--- src/rtl/program_loader_if.sv ---
// program_loader_if: byte-stream input and instruction-memory / CPU-control outputs of the boot loader.
// Latency: none, wires only.
// Backpressure: none; the receiver strobes bytes and the loader always takes them.
interface program_loader_if #(
    parameter int ADDR_WIDTH = 10
);
    logic [7:0]            rx_data;
    logic                  rx_valid;
    logic                  imem_we;
    logic [ADDR_WIDTH-1:0] imem_addr;
    logic [31:0]           imem_wdata;
    logic                  cpu_run;
    logic                  done;
    logic                  error;
    logic [ADDR_WIDTH:0]   words_loaded;

    // Loader side: consumes the byte stream, drives memory writes and CPU control.
    modport master (
        input  rx_data, rx_valid,
        output imem_we, imem_addr, imem_wdata, cpu_run, done, error, words_loaded
    );

    // System side: supplies bytes, observes memory writes and CPU control.
    modport slave (
        output rx_data, rx_valid,
        input  imem_we, imem_addr, imem_wdata, cpu_run, done, error, words_loaded
    );
endinterface

--- src/rtl/program_loader.sv ---
// program_loader: assembles a length-prefixed big-endian byte stream into instruction memory, then releases the CPU.
// Latency: imem write 1 cycle after a word's 4th byte; cpu_run/done/error 1 cycle after the deciding byte or timeout.
// Backpressure: none, every rx_valid byte is taken; LOADER_CHECKSUM_EN adds a trailing mod-256 checksum byte.
module program_loader #(
    parameter int ADDR_WIDTH     = 10,
    parameter int TIMEOUT_CYCLES = 100000
) (
    input  logic             clock,
    input  logic             reset_n,
    program_loader_if.master bus
);
    localparam int unsigned MAX_WORDS = 32'd1 << ADDR_WIDTH;
    // The counter only ever needs to hold TIMEOUT_CYCLES-1; the next idle edge is the timeout.
    localparam int TW = (TIMEOUT_CYCLES > 1) ? $clog2(TIMEOUT_CYCLES) : 1;
    localparam logic [TW-1:0] TO_LAST = TW'((TIMEOUT_CYCLES > 0) ? TIMEOUT_CYCLES - 1 : 0);

    typedef enum logic [2:0] {
        S_LEN_HI,
        S_LEN_LO,
        S_DATA,
`ifdef LOADER_CHECKSUM_EN
        S_CHECK,
`endif
        S_RUN,
        S_ERROR
    } state_t;

    state_t                state_q, state_d;
    logic [7:0]            len_hi_q;
    logic [15:0]           n_q;
    logic [23:0]           asm_q;      // first three bytes of the word; the 4th goes straight to imem_wdata
    logic [1:0]            idx_q;
    logic [TW-1:0]         cnt_q;
    logic                  imem_we_q;
    logic [31:0]           imem_wdata_q;
    logic                  cpu_run_q;
    logic                  done_q;
    logic                  error_q;
    logic [ADDR_WIDTH:0]   words_q;
`ifdef LOADER_CHECKSUM_EN
    logic [7:0]            sum_q;
    logic [7:0]            ck_total;
`endif

    logic                  accept;
    logic                  timed;
    logic                  timeout_hit;
    logic                  word_done;
    logic                  last_word;
    logic                  len_bad;
    logic [15:0]           n_new;

    // Next-state decode: which byte is being taken, whether a word completes, and where the frame goes next.
    always_comb begin
        state_d     = state_q;
        accept      = 1'b0;
        timed       = 1'b0;
        word_done   = 1'b0;
        n_new       = {len_hi_q, bus.rx_data};
        len_bad     = (n_new == 16'd0) || (32'(n_new) > MAX_WORDS);
        // words_q has not yet counted the word completing now, hence the +1.
        last_word   = (32'(words_q) + 32'd1) == 32'(n_q);
`ifdef LOADER_CHECKSUM_EN
        ck_total    = sum_q + bus.rx_data;
`endif
        case (state_q)
            S_LEN_HI: begin
                accept = bus.rx_valid;
                if (bus.rx_valid) state_d = S_LEN_LO;
            end
            S_LEN_LO: begin
                timed  = 1'b1;
                accept = bus.rx_valid;
                if (bus.rx_valid) state_d = len_bad ? S_ERROR : S_DATA;
            end
            S_DATA: begin
                timed  = 1'b1;
                accept = bus.rx_valid;
                if (bus.rx_valid && idx_q == 2'd3) begin
                    word_done = 1'b1;
`ifdef LOADER_CHECKSUM_EN
                    if (last_word) state_d = S_CHECK;
`else
                    if (last_word) state_d = S_RUN;
`endif
                end
            end
`ifdef LOADER_CHECKSUM_EN
            S_CHECK: begin
                timed  = 1'b1;
                accept = bus.rx_valid;
                if (bus.rx_valid) state_d = (ck_total == 8'd0) ? S_RUN : S_ERROR;
            end
`endif
            default: ;
        endcase
        // A byte in the timeout cycle wins, so the timeout only fires on an idle edge.
        timeout_hit = (TIMEOUT_CYCLES != 0) && timed && !bus.rx_valid && (cnt_q == TO_LAST);
        if (timeout_hit) state_d = S_ERROR;
    end

    // State register.
    always_ff @(posedge clock or negedge reset_n) begin
        if (!reset_n) state_q <= S_LEN_HI;
        else          state_q <= state_d;
    end

    // Datapath: length latch, word assembly, write pulse, word count, idle counter and registered status.
    always_ff @(posedge clock or negedge reset_n) begin
        if (!reset_n) begin
            len_hi_q     <= '0;
            n_q          <= '0;
            asm_q        <= '0;
            idx_q        <= '0;
            cnt_q        <= '0;
            imem_we_q    <= 1'b0;
            imem_wdata_q <= '0;
            cpu_run_q    <= 1'b0;
            done_q       <= 1'b0;
            error_q      <= 1'b0;
            words_q      <= '0;
`ifdef LOADER_CHECKSUM_EN
            sum_q        <= '0;
`endif
        end else begin
            imem_we_q <= word_done;
            if (word_done) imem_wdata_q <= {asm_q, bus.rx_data};
            if (imem_we_q) words_q <= words_q + (ADDR_WIDTH+1)'(1);
            if (accept && state_q == S_LEN_HI) len_hi_q <= bus.rx_data;
            if (accept && state_q == S_LEN_LO) n_q <= n_new;
            if (accept && state_q == S_DATA) begin
                asm_q <= {asm_q[15:0], bus.rx_data};
                idx_q <= idx_q + 2'd1;
`ifdef LOADER_CHECKSUM_EN
                sum_q <= sum_q + bus.rx_data;
`endif
            end
            if (accept)                   cnt_q <= '0;
            else if (timed && !timeout_hit) cnt_q <= cnt_q + TW'(1);
            cpu_run_q <= (state_d == S_RUN);
            done_q    <= (state_d == S_RUN);
            error_q   <= (state_d == S_ERROR);
        end
    end

    assign bus.imem_we      = imem_we_q;
    assign bus.imem_addr    = words_q[ADDR_WIDTH-1:0];
    assign bus.imem_wdata   = imem_wdata_q;
    assign bus.cpu_run      = cpu_run_q;
    assign bus.done         = done_q;
    assign bus.error        = error_q;
    assign bus.words_loaded = words_q;
endmodule

--- src/flat_wrapper.sv ---
// flat-port wrapper written by rule: the top's interface ports become plain ports
module program_loader_flat 
#(
    parameter int ADDR_WIDTH     = 10,
    parameter int TIMEOUT_CYCLES = 100000
)
  (clock, reset_n, bus_rx_data, bus_rx_valid, bus_imem_we, bus_imem_addr, bus_imem_wdata, bus_cpu_run, bus_done, bus_error, bus_words_loaded);
  program_loader_if #(.ADDR_WIDTH(ADDR_WIDTH)) bus_i ();
  input  logic clock;
  input  logic reset_n;
  input wire logic [$bits(bus_i.rx_data)-1:0] bus_rx_data;
  input wire logic [$bits(bus_i.rx_valid)-1:0] bus_rx_valid;
  output wire logic [$bits(bus_i.imem_we)-1:0] bus_imem_we;
  output wire logic [$bits(bus_i.imem_addr)-1:0] bus_imem_addr;
  output wire logic [$bits(bus_i.imem_wdata)-1:0] bus_imem_wdata;
  output wire logic [$bits(bus_i.cpu_run)-1:0] bus_cpu_run;
  output wire logic [$bits(bus_i.done)-1:0] bus_done;
  output wire logic [$bits(bus_i.error)-1:0] bus_error;
  output wire logic [$bits(bus_i.words_loaded)-1:0] bus_words_loaded;
  assign bus_i.rx_data = bus_rx_data;
  assign bus_i.rx_valid = bus_rx_valid;
  assign bus_imem_we = bus_i.imem_we;
  assign bus_imem_addr = bus_i.imem_addr;
  assign bus_imem_wdata = bus_i.imem_wdata;
  assign bus_cpu_run = bus_i.cpu_run;
  assign bus_done = bus_i.done;
  assign bus_error = bus_i.error;
  assign bus_words_loaded = bus_i.words_loaded;
  program_loader #(.ADDR_WIDTH(ADDR_WIDTH), .TIMEOUT_CYCLES(TIMEOUT_CYCLES)) u_core (.clock(clock), .reset_n(reset_n), .bus(bus_i));
endmodule
--- config.mk ---
export PLATFORM = asap7
export DESIGN_NAME = program_loader_flat
export DESIGN_NICKNAME = d
export VERILOG_FILES = /design/src/rtl/program_loader_if.sv /design/src/rtl/program_loader.sv /design/src/flat_wrapper.sv
export SDC_FILE = /design/constraint.sdc
export NUM_CORES = 1
export LEC_CHECK = 0
export ABC_AREA = 1
export ABC_CLOCK_PERIOD_IN_PS = 400
export BUFFER_PORTS_ARGS = -buffer_cell BUFx3_ASAP7_75t_R
export CAP_MARGIN = 25
export CORE_ASPECT_RATIO = 0.75
export CORE_UTILIZATION = 40
export CORNER = TC
export DETAILED_ROUTE_END_ITERATION = 12
export GPL_ROUTABILITY_DRIVEN = 0
export PLACE_DENSITY = 0.7
export REMOVE_ABC_BUFFERS = 1
export SKIP_LAST_GASP = 1
export SYNTH_ARGS = -nofsm -noshare
export SYNTH_HDL_FRONTEND = slang
export SYNTH_SLANG_ARGS = --single-unit
--- constraint.sdc ---
# times in ps, capacitances in fF
create_clock -name clock -period 400 [get_ports clock]
set_input_delay 40 -clock clock [delete_from_list [all_inputs] [get_ports clock]]
set_output_delay 40 -clock clock [all_outputs]
set_load 3 [all_outputs]
[Word level (Yosys, flattened, before mapping)]
Cells that the tools add are included.
Word-level totals
  register bits after elaboration: 116
  input port bits: 11
  word-level logic and storage cells: 51
Operators by class
  add/sub/neg operators: 4
  order comparisons: 1
  equal/unequal tests: 7
  multiplexer cells: 13
  reduce and logical (&&, ||, !) cells: 15
Operators by type and width (number)
  17-bit two-way mux: 2
  32-bit by 16-bit equality test with 1-bit output: 1
  3-bit two-way mux: 6
  17-bit by 1-bit adder with 17-bit output, second input constant: 1
  17-bit equality test, second input constant: 1
  16-bit by 11-bit greater-than comparator with 1-bit output, second input constant: 1
  16-bit logical NOT: 1
  11-bit by 1-bit adder with 12-bit output, second input constant: 1
  11-bit by 1-bit adder with 11-bit output, second input constant: 1
  3-bit case mux with 3 select lines: 1
  1-bit logical AND: 7
  3-bit by 2-bit equality test with 1-bit output, second input constant: 2
  1-bit two-way mux: 4
  3-bit by 1-bit equality test with 1-bit output, second input constant: 1
  3-bit equality test, second input constant: 1
  3-bit logical NOT: 1
  3-bit OR reduction: 1
  2-bit by 1-bit adder with 2-bit output, second input constant: 1
  2-bit equality test, second input constant: 1
  1-bit logical NOT: 2
  2-bit nonzero test: 1
  2-bit OR reduction: 1
  1-bit logical OR: 1

[Depth between registers and ports, before layout]
Gate-level depths: netlist of the first run.
  word-level depth: 9
  depth in mapped cells: 13
  mapped depth without buffers: 12

[Worst setup path after synthesis of the first run]
No wires, ideal clock.
  path type: register to register
  start: register u_core.state_q[1]
  end: register u_core.cnt_q[14]
  library setup time: 28.5 ps
  arrival: 282.3 ps
  data required time: 371.5 ps
  setup slack: 89.2 ps
  stages on the path, launching flop included: 11
  buffers on the path: 1
  clock period less this slack: 310.8 ps
  cell sequence: DFFASRHQNx1 INVx1 OR3x1 NAND2x1 INVx1 AO21x1 BUFx6f NAND2x1 INVx2 OR3x1 AOI211x1
On the way
  cells in the longest elaborated chain, start to end: 8
  elaborated cells on any way between the ends: 13
Ends and longest elaborated chain
  start, declared: RTL line program_loader.sv:28  | state_t state_q, state_d;
  start signal, assigned: RTL line program_loader.sv:105  | else state_q <= state_d;
  3-bit by 2-bit equality test with 1-bit output or 3-bit by 1-bit equality test with 1-bit output (tied branches): RTL line program_loader.sv:66  | case (state_q)
  2-bit OR reduction (no source line)
  1-bit two-way mux: RTL line program_loader.sv:66
  1-bit logical AND (2 in series): RTL line program_loader.sv:98  | timeout_hit = (TIMEOUT_CYCLES != 0) && timed && !bus.rx_valid && (cnt_q == TO_LAST);
  1-bit logical NOT: RTL line program_loader.sv:139  | else if (timed && !timeout_hit) cnt_q <= cnt_q + TW'(1);
  1-bit logical AND: RTL line program_loader.sv:139
  2-bit nonzero test (no source line)
  end signal, assigned: RTL line program_loader.sv:139
  end, declared: RTL line program_loader.sv:33  | logic [TW-1:0] cnt_q;
Several ways; a longest one is shown, not always the timed one.
A chain may end at the register's enable or synchronous reset.

[Worst setup path in the final report of the first run]
  start: register u_core.words_q[0] (netlist: u_core.bus.words_loaded[0])
  end: register u_core.state_q[0]
On the way
  cells in the longest elaborated chain, start to end: 6
Ends and longest elaborated chain
  start, declared: RTL line program_loader.sv:39  | logic [ADDR_WIDTH:0] words_q;
  start signal, assigned: RTL line program_loader.sv:128  | if (imem_we_q) words_q <= words_q + (ADDR_WIDTH+1)'(1);
  11-bit by 1-bit adder with 12-bit output: RTL line program_loader.sv:62  | last_word = (32'(words_q) + 32'd1) == 32'(n_q);
  32-bit by 16-bit equality test with 1-bit output: RTL line program_loader.sv:62
  3-bit two-way mux: RTL line program_loader.sv:84  | if (last_word) state_d = S_RUN;
  3-bit two-way mux: RTL line program_loader.sv:79  | if (bus.rx_valid && idx_q == 2'd3) begin
  3-bit case mux with 3 select lines: RTL line program_loader.sv:66
  3-bit two-way mux: RTL line program_loader.sv:99  | if (timeout_hit) state_d = S_ERROR;
  named net u_core.state_d[0]: RTL line program_loader.sv:28
The timed path passes the listed nets, and every way through them passes these cells.

==> results of run 1 <==
[critical path, stage by stage (launching register included)]
cell         delay (ps)
DFFASRHQNx1          88
NOR2x2               38
NAND2x1              33
INVx1                15
NAND2x1              14
AND2x2               29
NAND2x1              11
AOI21x1              16
NAND2x1              13
NOR3x1               16
AOI21x1              15
NAND2x1              19
AND2x2               23
[routing by layer]
metal	GRT usage [%]	vias up
M1	-	2193
M2	18.0	3179
M3	13.1	297
M4	2.51	55
M5	1.94	0
M6	0	0
M7	0	-
[worst min-delay path by stage]
stage	from	end	cells past startpoint
2_1_floorplan	reset_n	u_core.asm_q[0]	0
3_3_place_gp	u_core.n_q[11]	u_core.n_q[11]	1
3_5_place_dp	u_core.n_q[11]	u_core.n_q[11]	1
4_1_cts	bus_rx_data[1]	u_core.n_q[1]	3
5_1_grt	bus_rx_data[6]	u_core.asm_q[6]	4
6_report	bus_rx_data[5]	u_core.asm_q[5]	4
[cell type report]
cell class	count	area, um2
clock buffers	25	4.71
clock inverters	6	0.452
fillers	1103	105
inverters	113	5.00
multi-input cells	353	34.9
flip-flops and latches	116	44.0
well taps	92	2.68
tie cells	116	5.07
repair buffers	99	8.53
[flip-flops by register name, summed over array words and instances (netlist names)]
signal and count:
u_core.bus.words_loaded 11, u_core.bus.error 1, u_core.bus.imem_we 1, u_core.cnt_q 17
u_core.len_hi_q 8, u_core.state_q 3, u_core.idx_q 2, u_core.n_q 16
u_core.bus.cpu_run 1, u_core.bus.imem_wdata 32, u_core.asm_q 24
[cell usage after synthesis, types with 3 or more instances]
master and n:
OAI21x1 9, NOR3x1 6, AND2x2 11, AOI221x1 3
XOR2x2 13, DFFASRHQNx1 116, AND4x1 4, AND3x1 29
AOI21x1 9, OA21x2 10, XOR2x1 4, AND5x1 3
INVx1 111, BUFx2 31, NOR2x1 95, AO21x1 97
BUFx6f 3, NAND2x1 41, NAND3x1 4, OR3x1 5
[repair_timing]
action | in CTS | in global routing
setup endpoints to repair | 0 | 0
hold buffers | 17 | 4
endpoints found under the hold margin | 60 | 6
[power breakdown]
group	total [uW]	internal [uW]	switching [uW]	leakage (uW)
combinational	28.6	7.33	21.2	0.0599
sequential	223	222	1.02	0.0187
clock	388	245	143	0.00743
total	639	475	165	0.0860
[logic make-up after synthesis]
logic type,after synthesis,share of synthesized area (%)
AND/OR/NAND/NOR,205,22.3
buffers and inverters,150,9.19
AO/OA/AOI/OAI,130,14.5
flip-flops,116,50.6
XOR/XNOR,18,3.39
other,1,0.0503
[through the flow]
| stage | hold WS (ps) | cells | total power [uW] | instance area, um2 | worst slack (ps) |
|---|---|---|---|---|---|
| 6_report | 10.7 | 920 | 639 | 105 | 48.1 |
| 5_1_grt | 6.79 | 920 | 659 | 105 | 35.7 |
| 4_1_cts | 0.614 | 916 | 643 | 105 | 47.9 |
| 3_5_place_dp | 60.0 | 868 | 253 | 98.7 | 55.2 |
| 3_3_place_gp | 59.6 | 868 | 253 | 98.7 | 61.3 |
| 2_1_floorplan | 18.8 | 698 | 240 | 89.0 | -164 |
==> run_results.csv, run 1 <==
group,metric,value,unit
drt,top_layer,"M5",
floorplanning,initial_utilization,41.3,%
clock_network,cts_setup_buffers,0,
sta,grt_setup_unrepaired,"no",
worst_setup_path,path_max_fanout,6,
worst_setup_path,startpoint_type,"flop",
cells_and_area,final_cell_mix,"DFFASRHQNx1 (116), TIEHIx1 (116), INVx1 (111)",
power_and_ir_drop,p_per_area,6070,nW/um2
drt,m2Wirelength,674,um
sta,worst_pin_slew,194,ps
grt,grt_pass1_wl,2560,um
clock_network,cts.sinks,116,
floorplanning,row_count,46,
cells_and_area,n_antenna_cell,0,
clock_network,clk_pin_slew_worst_paths,13,ps
synth,synth_async_sr_flop_share,100,%
cells_and_area,fin_util,50.0,%
clock_network,clockBufferDepth,2,
grt,grt_overflow,0,
floorplanning,core_area,211,um2
drt,via_per_inst,6.22,
clock_network,cts_resized,0,
run_status,outcome,"finished clean",
hold_path,hp-class,"input pin to flop",
drt,drc,0,
worst_setup_path,startpoint,"u_core.bus.words_loaded[0]",
drt,wl_m4,150,um
drt,dr.first_iter.drc_count,112,
clock_network,clk_latency,83,ps
sta,fmax,2.84,GHz
worst_setup_path,required,463,ps
sta,finalHoldViolCount,0,
grt,grt_pass1_vias,5199,
worst_setup_path,reg2reg_depth,12,
drt,vias,5724,
worst_setup_path,critPathCaptureType,"flop",
cells_and_area,final_nets,827,
floorplanning,die-area,281,um2
worst_setup_path,r2r_start,"u_core.bus.words_loaded[0]",
clock_network,cts_htree_levels,4,
clock_network,cts_tree,"built",
power_and_ir_drop,leakagePower,0.0860,uW
clock_network,root_buffer,"BUFx4",
power_and_ir_drop,ir_drop,2.49,mV
clock_network,cts_buffers,17,
cells_and_area,area_growth,21.2,%
worst_setup_path,ff2ff_setup_slack,48,ps
drt,m3_length,718,um
synth,yosys_warnings,1,
synth,yosys.area.top_type,"DFFASRHQNx1",
sta,fin_skew,4.99,ps
synth,syn_avg_cell_area,0.140,um2
sta,max_slew_margin,39.5,%
grt,grtUsageTotal,7.21,%
synth,synth_cell_types,32,
sta,slew_viol_final,0,
worst_setup_path,crit_path_end,"u_core.state_q[0]",
synth,synth_seq_area_share,50.6,%
drt,antenna_left,0,
sta,setup_violations,0,
synth,synth_flop_cell,"DFFASRHQNx1",
floorplanning,ios,68,
drt,routedWlPerCell,1.73,um
cells_and_area,drive_gt1_share,20.8,%
sta,fin_crit,352,ps
sta,fin_crit_sh,88.0,%
placed_design,dpl.hpwl,1120,um
placed_design,io_buffers,67,
worst_setup_path,critPathArrivalTime,415,ps
worst_setup_path,crit_type,"flop to flop",
synth,syn_inst,620,
worst_setup_path,r2r_end,"u_core.state_q[0]",
floorplanning,die_w,19.0,um
synth,yosys-top-cells-area,"DFFASRHQNx1 (51%), AO21x1 (9.8%), NOR2x1 (9.6%)",
floorplanning,die_h,14.8,um
drt,dr.pass1.iters,4,
synth,synth_top_area_share,50.6,%
job,cap_violations,0,
sta,fin_tns_setup,0,ps
synth,syn-cell-area,86.9,um2
drt,drt-total-wl,1590,um
grt,grt_max_degree,76,
synth,ys_ff_latch,116,
(Power assumes the default switching activity.)
==> run 2, diff against run 1 <==
--- a/config.mk
+++ b/config.mk
@@ -10,6 +10,7 @@
 export BUFFER_PORTS_ARGS = -buffer_cell BUFx3_ASAP7_75t_R
 export CAP_MARGIN = 25
 export CORE_ASPECT_RATIO = 0.75
+export CORE_MARGIN = 1.2
 export CORE_UTILIZATION = 40
 export CORNER = TC
 export DETAILED_ROUTE_END_ITERATION = 12
==> run 2 against run 1 <==
Compared with the run above:
- count of clock-buffer cells in the layout up 1
- hold slack worse by 5.3 ps
- sequential share of layout area down 0.069 points
- cell count unchanged
- sequential cell count unchanged
- register-to-register slack better by 2 ps
- critical endpoint is now u_core.bus.imem_wdata[5]
==> run_results.csv, run 2 (same netlist as run 1, synthesis figures left out) <==
group,metric,value,unit
run_status,outcome,"finished clean",
grt,grt_pass1_vias,5168,
floorplanning,die-area,295,um2
sta,worst_pin_slew,220,ps
grt,grt_max_degree,73,
worst_setup_path,r2r_start,"u_core.state_q[0]",
cells_and_area,n_antenna_cell,0,
worst_setup_path,startpoint_type,"flop",
floorplanning,row_count,46,
worst_setup_path,startpoint,"u_core.state_q[0]",
cells_and_area,final_nets,827,
floorplanning,die_h,15.2,um
cells_and_area,final_cells,920,
grt,grt_pass1_wl,2560,um
placed_design,dpl.hpwl,1150,um
clock_network,clk_latency,86,ps
drt,vias,5718,
drt,drt-total-wl,1600,um
worst_setup_path,required,476,ps
worst_setup_path,path_max_fanout,65,
placed_design,io_buffers,67,
sta,fin_crit_sh,87.4,%
sta,fin_crit,350,ps
cells_and_area,design_area,106,um2
clock_network,cts_tree,"built",
sta,setup_violations,0,
placed_design,post-place-cells,868,
sta,slew_viol_final,0,
drt,dr.pass1.iters,3,
cells_and_area,fillers,1073,
drt,via_per_inst,6.22,
floorplanning,core_area,211,um2
hold_path,hp-class,"input pin to asynchronous set/reset pin",
clock_network,cts_setup_buffers,0,
floorplanning,initial_utilization,41.3,%
drt,antenna_left,0,
drt,routedWlPerCell,1.74,um
clock_network,cts_htree_levels,4,
power_and_ir_drop,p_per_area,6220,nW/um2
worst_setup_path,critPathCaptureType,"flop",
cells_and_area,largest_register_ffs,32,
grt,grt_overflow,0,
job,cap_violations,0,
sta,max_slew_margin,31.2,%
drt,dr.first_iter.drc_count,144,
clock_network,clk_pin_slew_worst_paths,14,ps
sta,grt_setup_unrepaired,"no",
worst_setup_path,ff2ff_setup_slack,50,ps
sta,fmax,2.86,GHz
drt,drc,0,
worst_setup_path,critPathArrivalTime,425,ps
cells_and_area,area_growth,21.4,%
clock_network,root_buffer,"BUFx4",
floorplanning,die_w,19.4,um
cells_and_area,drive_gt1_share,20.8,%
grt,grtUsageTotal,6.79,%
clock_network,clockBufferDepth,2,
worst_setup_path,r2r_end,"u_core.bus.imem_wdata[5]",
cells_and_area,final_cell_mix,"DFFASRHQNx1 (116), TIEHIx1 (116), INVx1 (111)",
worst_setup_path,crit_type,"flop to flop",
clock_network,cts.sinks,116,
sta,fin_skew,6.97,ps
sta,finalHoldViolCount,0,
clock_network,cts_buffers,17,
power_and_ir_drop,ir_drop,2.60,mV
worst_setup_path,reg2reg_depth,6,
power_and_ir_drop,leakagePower,0.0862,uW
placed_design,placedInstanceArea,98.6,um2
floorplanning,ios,68,
## run 2: changes by cell type in the layout (fill, tap and decap cells not counted), sizes merged
cell,change
BUF,+1
INV,-1
## run 2: timing repair
| item | CTS | global route |
|---|---|---|
| resized for setup | 0 | 0 |
| hold buffers | 20 | 1 |
| hold endpoints to repair | 65 | 1 |
## run 2: per-layer routing
layer	GRT usage (%)	vias up	wire length, um
M1	-	2192	-
M2	16.1	3178	661
M3	12.6	289	751
M4	2.41	59	134
M5	2.18	0	52
M6	0	0	0
M7	0	-	0
## run 2: how the worst max path moves through the flow
stage	cells after the start	slack (ps)	end
floorplan	11	-164	u_core.bus.error
global placement	10	61	u_core.cnt_q[7]
detailed placement	12	57	u_core.state_q[0]
CTS	12	51	u_core.state_q[0]
global route	6	36	u_core.bus.imem_wdata[5]
finish	6	50	u_core.bus.imem_wdata[5]
## run 2: area by class of cell
class	count	area, um2	share of cell area (%)
Inverter	113	5.00	4.74
Sequential cell	116	44.0	41.7
Clock inverter	5	0.379	0.359
Tap cell	92	2.68	2.54
Timing Repair Buffer	99	8.47	8.03
Tie cell	116	5.07	4.81
Clock buffer	26	5.02	4.75
Multi-Input combinational cell	353	34.9	33.1
## run 2: stage by stage
step / TNS [ps] / power [uW] / setup slack, ps / hold slack (ps) / utilization (%)
after floorplan: -2094 / 240 / -164 / 18.8 / -
after global placement: 0 / 253 / 60.6 / 61.5 / 46.8
after detailed placement: 0 / 253 / 56.6 / 61.8 / 46.8
after CTS: 0 / 659 / 50.9 / 0.734 / 50.1
after global routing: 0 / 673 / 36.0 / 3.97 / 50.1
final: 0 / 656 / 50.5 / 5.42 / 50.1
## run 2: report_power, final
group          total, uW  switching [uW]  internal (uW)
logic               28.8            21.4           7.32
registers            223            1.05            222
clock network        404             144            261
## run 2: critical path, stage by stage (launching register included)
cell and delay, ps:
DFFASRHQNx1 72, INVx1 34, NOR3x2 35, NAND2x1 27, BUFx3 84, NOR2x1 33, AO21x1 28
==> run 3, diff against run 2 <==
--- a/config.mk
+++ b/config.mk
@@ -6,7 +6,7 @@
 export NUM_CORES = 1
 export LEC_CHECK = 0
 export ABC_AREA = 1
-export ABC_CLOCK_PERIOD_IN_PS = 400
+export ABC_CLOCK_PERIOD_IN_PS = 437
 export BUFFER_PORTS_ARGS = -buffer_cell BUFx3_ASAP7_75t_R
 export CAP_MARGIN = 25
 export CORE_ASPECT_RATIO = 0.75
==> constraint.sdc (replaced) <==
# times in ps, capacitances in fF
create_clock -name clock -period 437 [get_ports clock]
set_input_delay 43.7 -clock clock [delete_from_list [all_inputs] [get_ports clock]]
set_output_delay 43.7 -clock clock [all_outputs]
set_load 3 [all_outputs]
==> run 3 against run 2 <==
Compared with the run above:
- critical path depth increased by 3
- via count increased by 0.66%
- cell area decreased by 1.3%
- fmax decreased by 0.58%
- worst setup slack improved by 35 ps
- wire length decreased by 0.50%
==> run_results.csv, run 3 (same netlist as run 1, synthesis figures left out) <==
group,metric,value,unit
run_status,outcome,"finished clean",
worst_setup_path,r2r_end,"u_core.cnt_q[7]",
floorplanning,initial_utilization,41.3,%
cells_and_area,fillers,1117,
power_and_ir_drop,ir_drop,2.92,mV
clock_network,clk_latency,83,ps
sta,max_slew_margin,28.6,%
placed_design,pre_cts_slack,85.0,ps
worst_setup_path,critPathCaptureType,"flop",
job,cap_violations,0,
drt,routedWlPerCell,1.75,um
sta,fin_skew,4.77,ps
drt,vias,5756,
clock_network,cts_resized,0,
clock_network,cts_htree_levels,4,
cells_and_area,largest_register_ffs,32,
grt,grt_max_degree,67,
sta,worst_pin_slew,228,ps
floorplanning,core_area,211,um2
sta,slew_viol_final,0,
cells_and_area,area_growth,19.9,%
drt,dr.first_iter.drc_count,139,
floorplanning,die-area,295,um2
sta,fmax,2.84,GHz
clock_network,root_buffer,"BUFx4",
floorplanning,ios,68,
sta,layout_setup_ws,85.4,ps
sta,setup_violations,0,
worst_setup_path,required,499,ps
cells_and_area,multi_input_area,34.9,um2
worst_setup_path,r2r_start,"u_core.state_q[1]",
sta,grt_setup_unrepaired,"no",
sta,timing.hold.ws,3.87,ps
drt,via_per_inst,6.33,
grt,grt_pass1_wl,2550,um
grt,globalRoutem4Util,2.34,%
power_and_ir_drop,leakagePower,0.0844,uW
cells_and_area,n_antenna_cell,0,
worst_setup_path,ff2ff_setup_slack,85,ps
cells_and_area,regArea,44.0,um2
cells_and_area,final_nets,815,
placed_design,io_buffers,67,
power_and_ir_drop,p_per_area,5500,nW/um2
grt,grt_pass1_vias,5154,
hold_path,hp-start,"bus_rx_data[1]",
clock_network,clk_pin_slew_worst_paths,14,ps
hold_path,holdPathEnd,"u_core.n_q[1]",
grt,m2_usage,16.3,%
hold_path,hold_depth,3,
cells_and_area,final_cell_mix,"DFFASRHQNx1 (116), TIEHIx1 (116), INVx1 (111)",
clock_network,cts_tree,"built",
drt,drc,0,
worst_setup_path,reg2reg_depth,9,
clock_network,cts.sinks,116,
clock_network,cts_buffers,17,
worst_setup_path,path_max_fanout,11,
worst_setup_path,critPathArrivalTime,414,ps
drt,antenna_left,0,
grt,grt_overflow,0,
placed_design,dpl.hpwl,1140,um
worst_setup_path,crit_type,"flop to flop",
cells_and_area,drive_gt1_share,19.7,%
grt,grtUsageTotal,6.65,%
worst_setup_path,startpoint_type,"flop",
floorplanning,row_count,46,
sta,fin_crit_sh,80.5,%
sta,fin_crit,352,ps
floorplanning,die_w,19.4,um
grt,use_m3,12.4,%
sta,finalHoldViolCount,0,
drt,drt-total-wl,1590,um
clock_network,clockBufferDepth,2,
drt,dr.pass1.iters,4,
grt,grt.busiest_layer,"M2",
floorplanning,die_h,15.2,um
hold_path,hp-class,"input pin to flop",
run 3: worst max path at each step:
stage / start / endpoint / slack (ps) / cells after the start
after floorplan: u_core.state_q[0] / u_core.bus.error / -127 / 11
after global placement: u_core.state_q[1] / u_core.cnt_q[7] / 92 / 9
after CTS: u_core.state_q[1] / u_core.cnt_q[7] / 86 / 9
after global routing: u_core.bus.words_loaded[0] / u_core.state_q[0] / 68 / 12
final: u_core.state_q[1] / u_core.cnt_q[7] / 85 / 9
after detailed placement: u_core.state_q[1] / u_core.cnt_q[7] / 85 / 9
run 3: cell type report:
| type | count | share of cell area (%) |
|---|---|---|
| clock buffers | 19 | 3.62 |
| well taps | 92 | 2.57 |
| tie cells | 116 | 4.87 |
| inverters | 113 | 4.80 |
| flip-flops and latches | 116 | 42.2 |
| repair buffers | 87 | 7.25 |
| multi-input cells | 353 | 33.5 |
| clock inverters | 13 | 1.16 |
run 3: worst max-delay path: stages, from the launching register on:
cell         delay [ps]
DFFASRHQNx1          76
INVx1                30
OR3x1                41
NAND2x1              18
INVx1                10
AO21x1               25
INVx1                47
AND2x2               40
AO21x1               19
AND3x1               24
run 3: routing by layer:
metal,routed length [um],part of all wire [%]
M5,41,2.6
M2,662,42
M6,0,0
M3,751,47
M7,0,0
M4,137,8.6
run 3: stage by stage:
| step | util, % | area, um2 | power (uW) | setup TNS (ps) | std cells |
|---|---|---|---|---|---|
| 2_1_floorplan | - | 89.0 | 220 | -782 | 698 |
| 3_3_place_gp | 46.7 | 98.3 | 232 | 0 | 865 |
| 3_5_place_dp | 46.7 | 98.3 | 232 | 0 | 865 |
| 4_1_cts | 49.4 | 104 | 575 | 0 | 906 |
| 5_1_grt | 49.5 | 104 | 587 | 0 | 909 |
| 6_report | 49.5 | 104 | 573 | 0 | 909 |
run 3: timing repair:
| item | in CTS | in global routing |
|---|---|---|
| hold buffers | 9 | 3 |
| endpoints found under the hold margin | 23 | 3 |
| setup buffers | 0 | 0 |
run 3: report_power, final:
part	leakage [uW]	switching [uW]	internal (uW)	total, uW
combinational	0.0585	19.2	5.53	24.8
sequential	0.0187	0.966	203	204
clock	0.00710	150	194	344
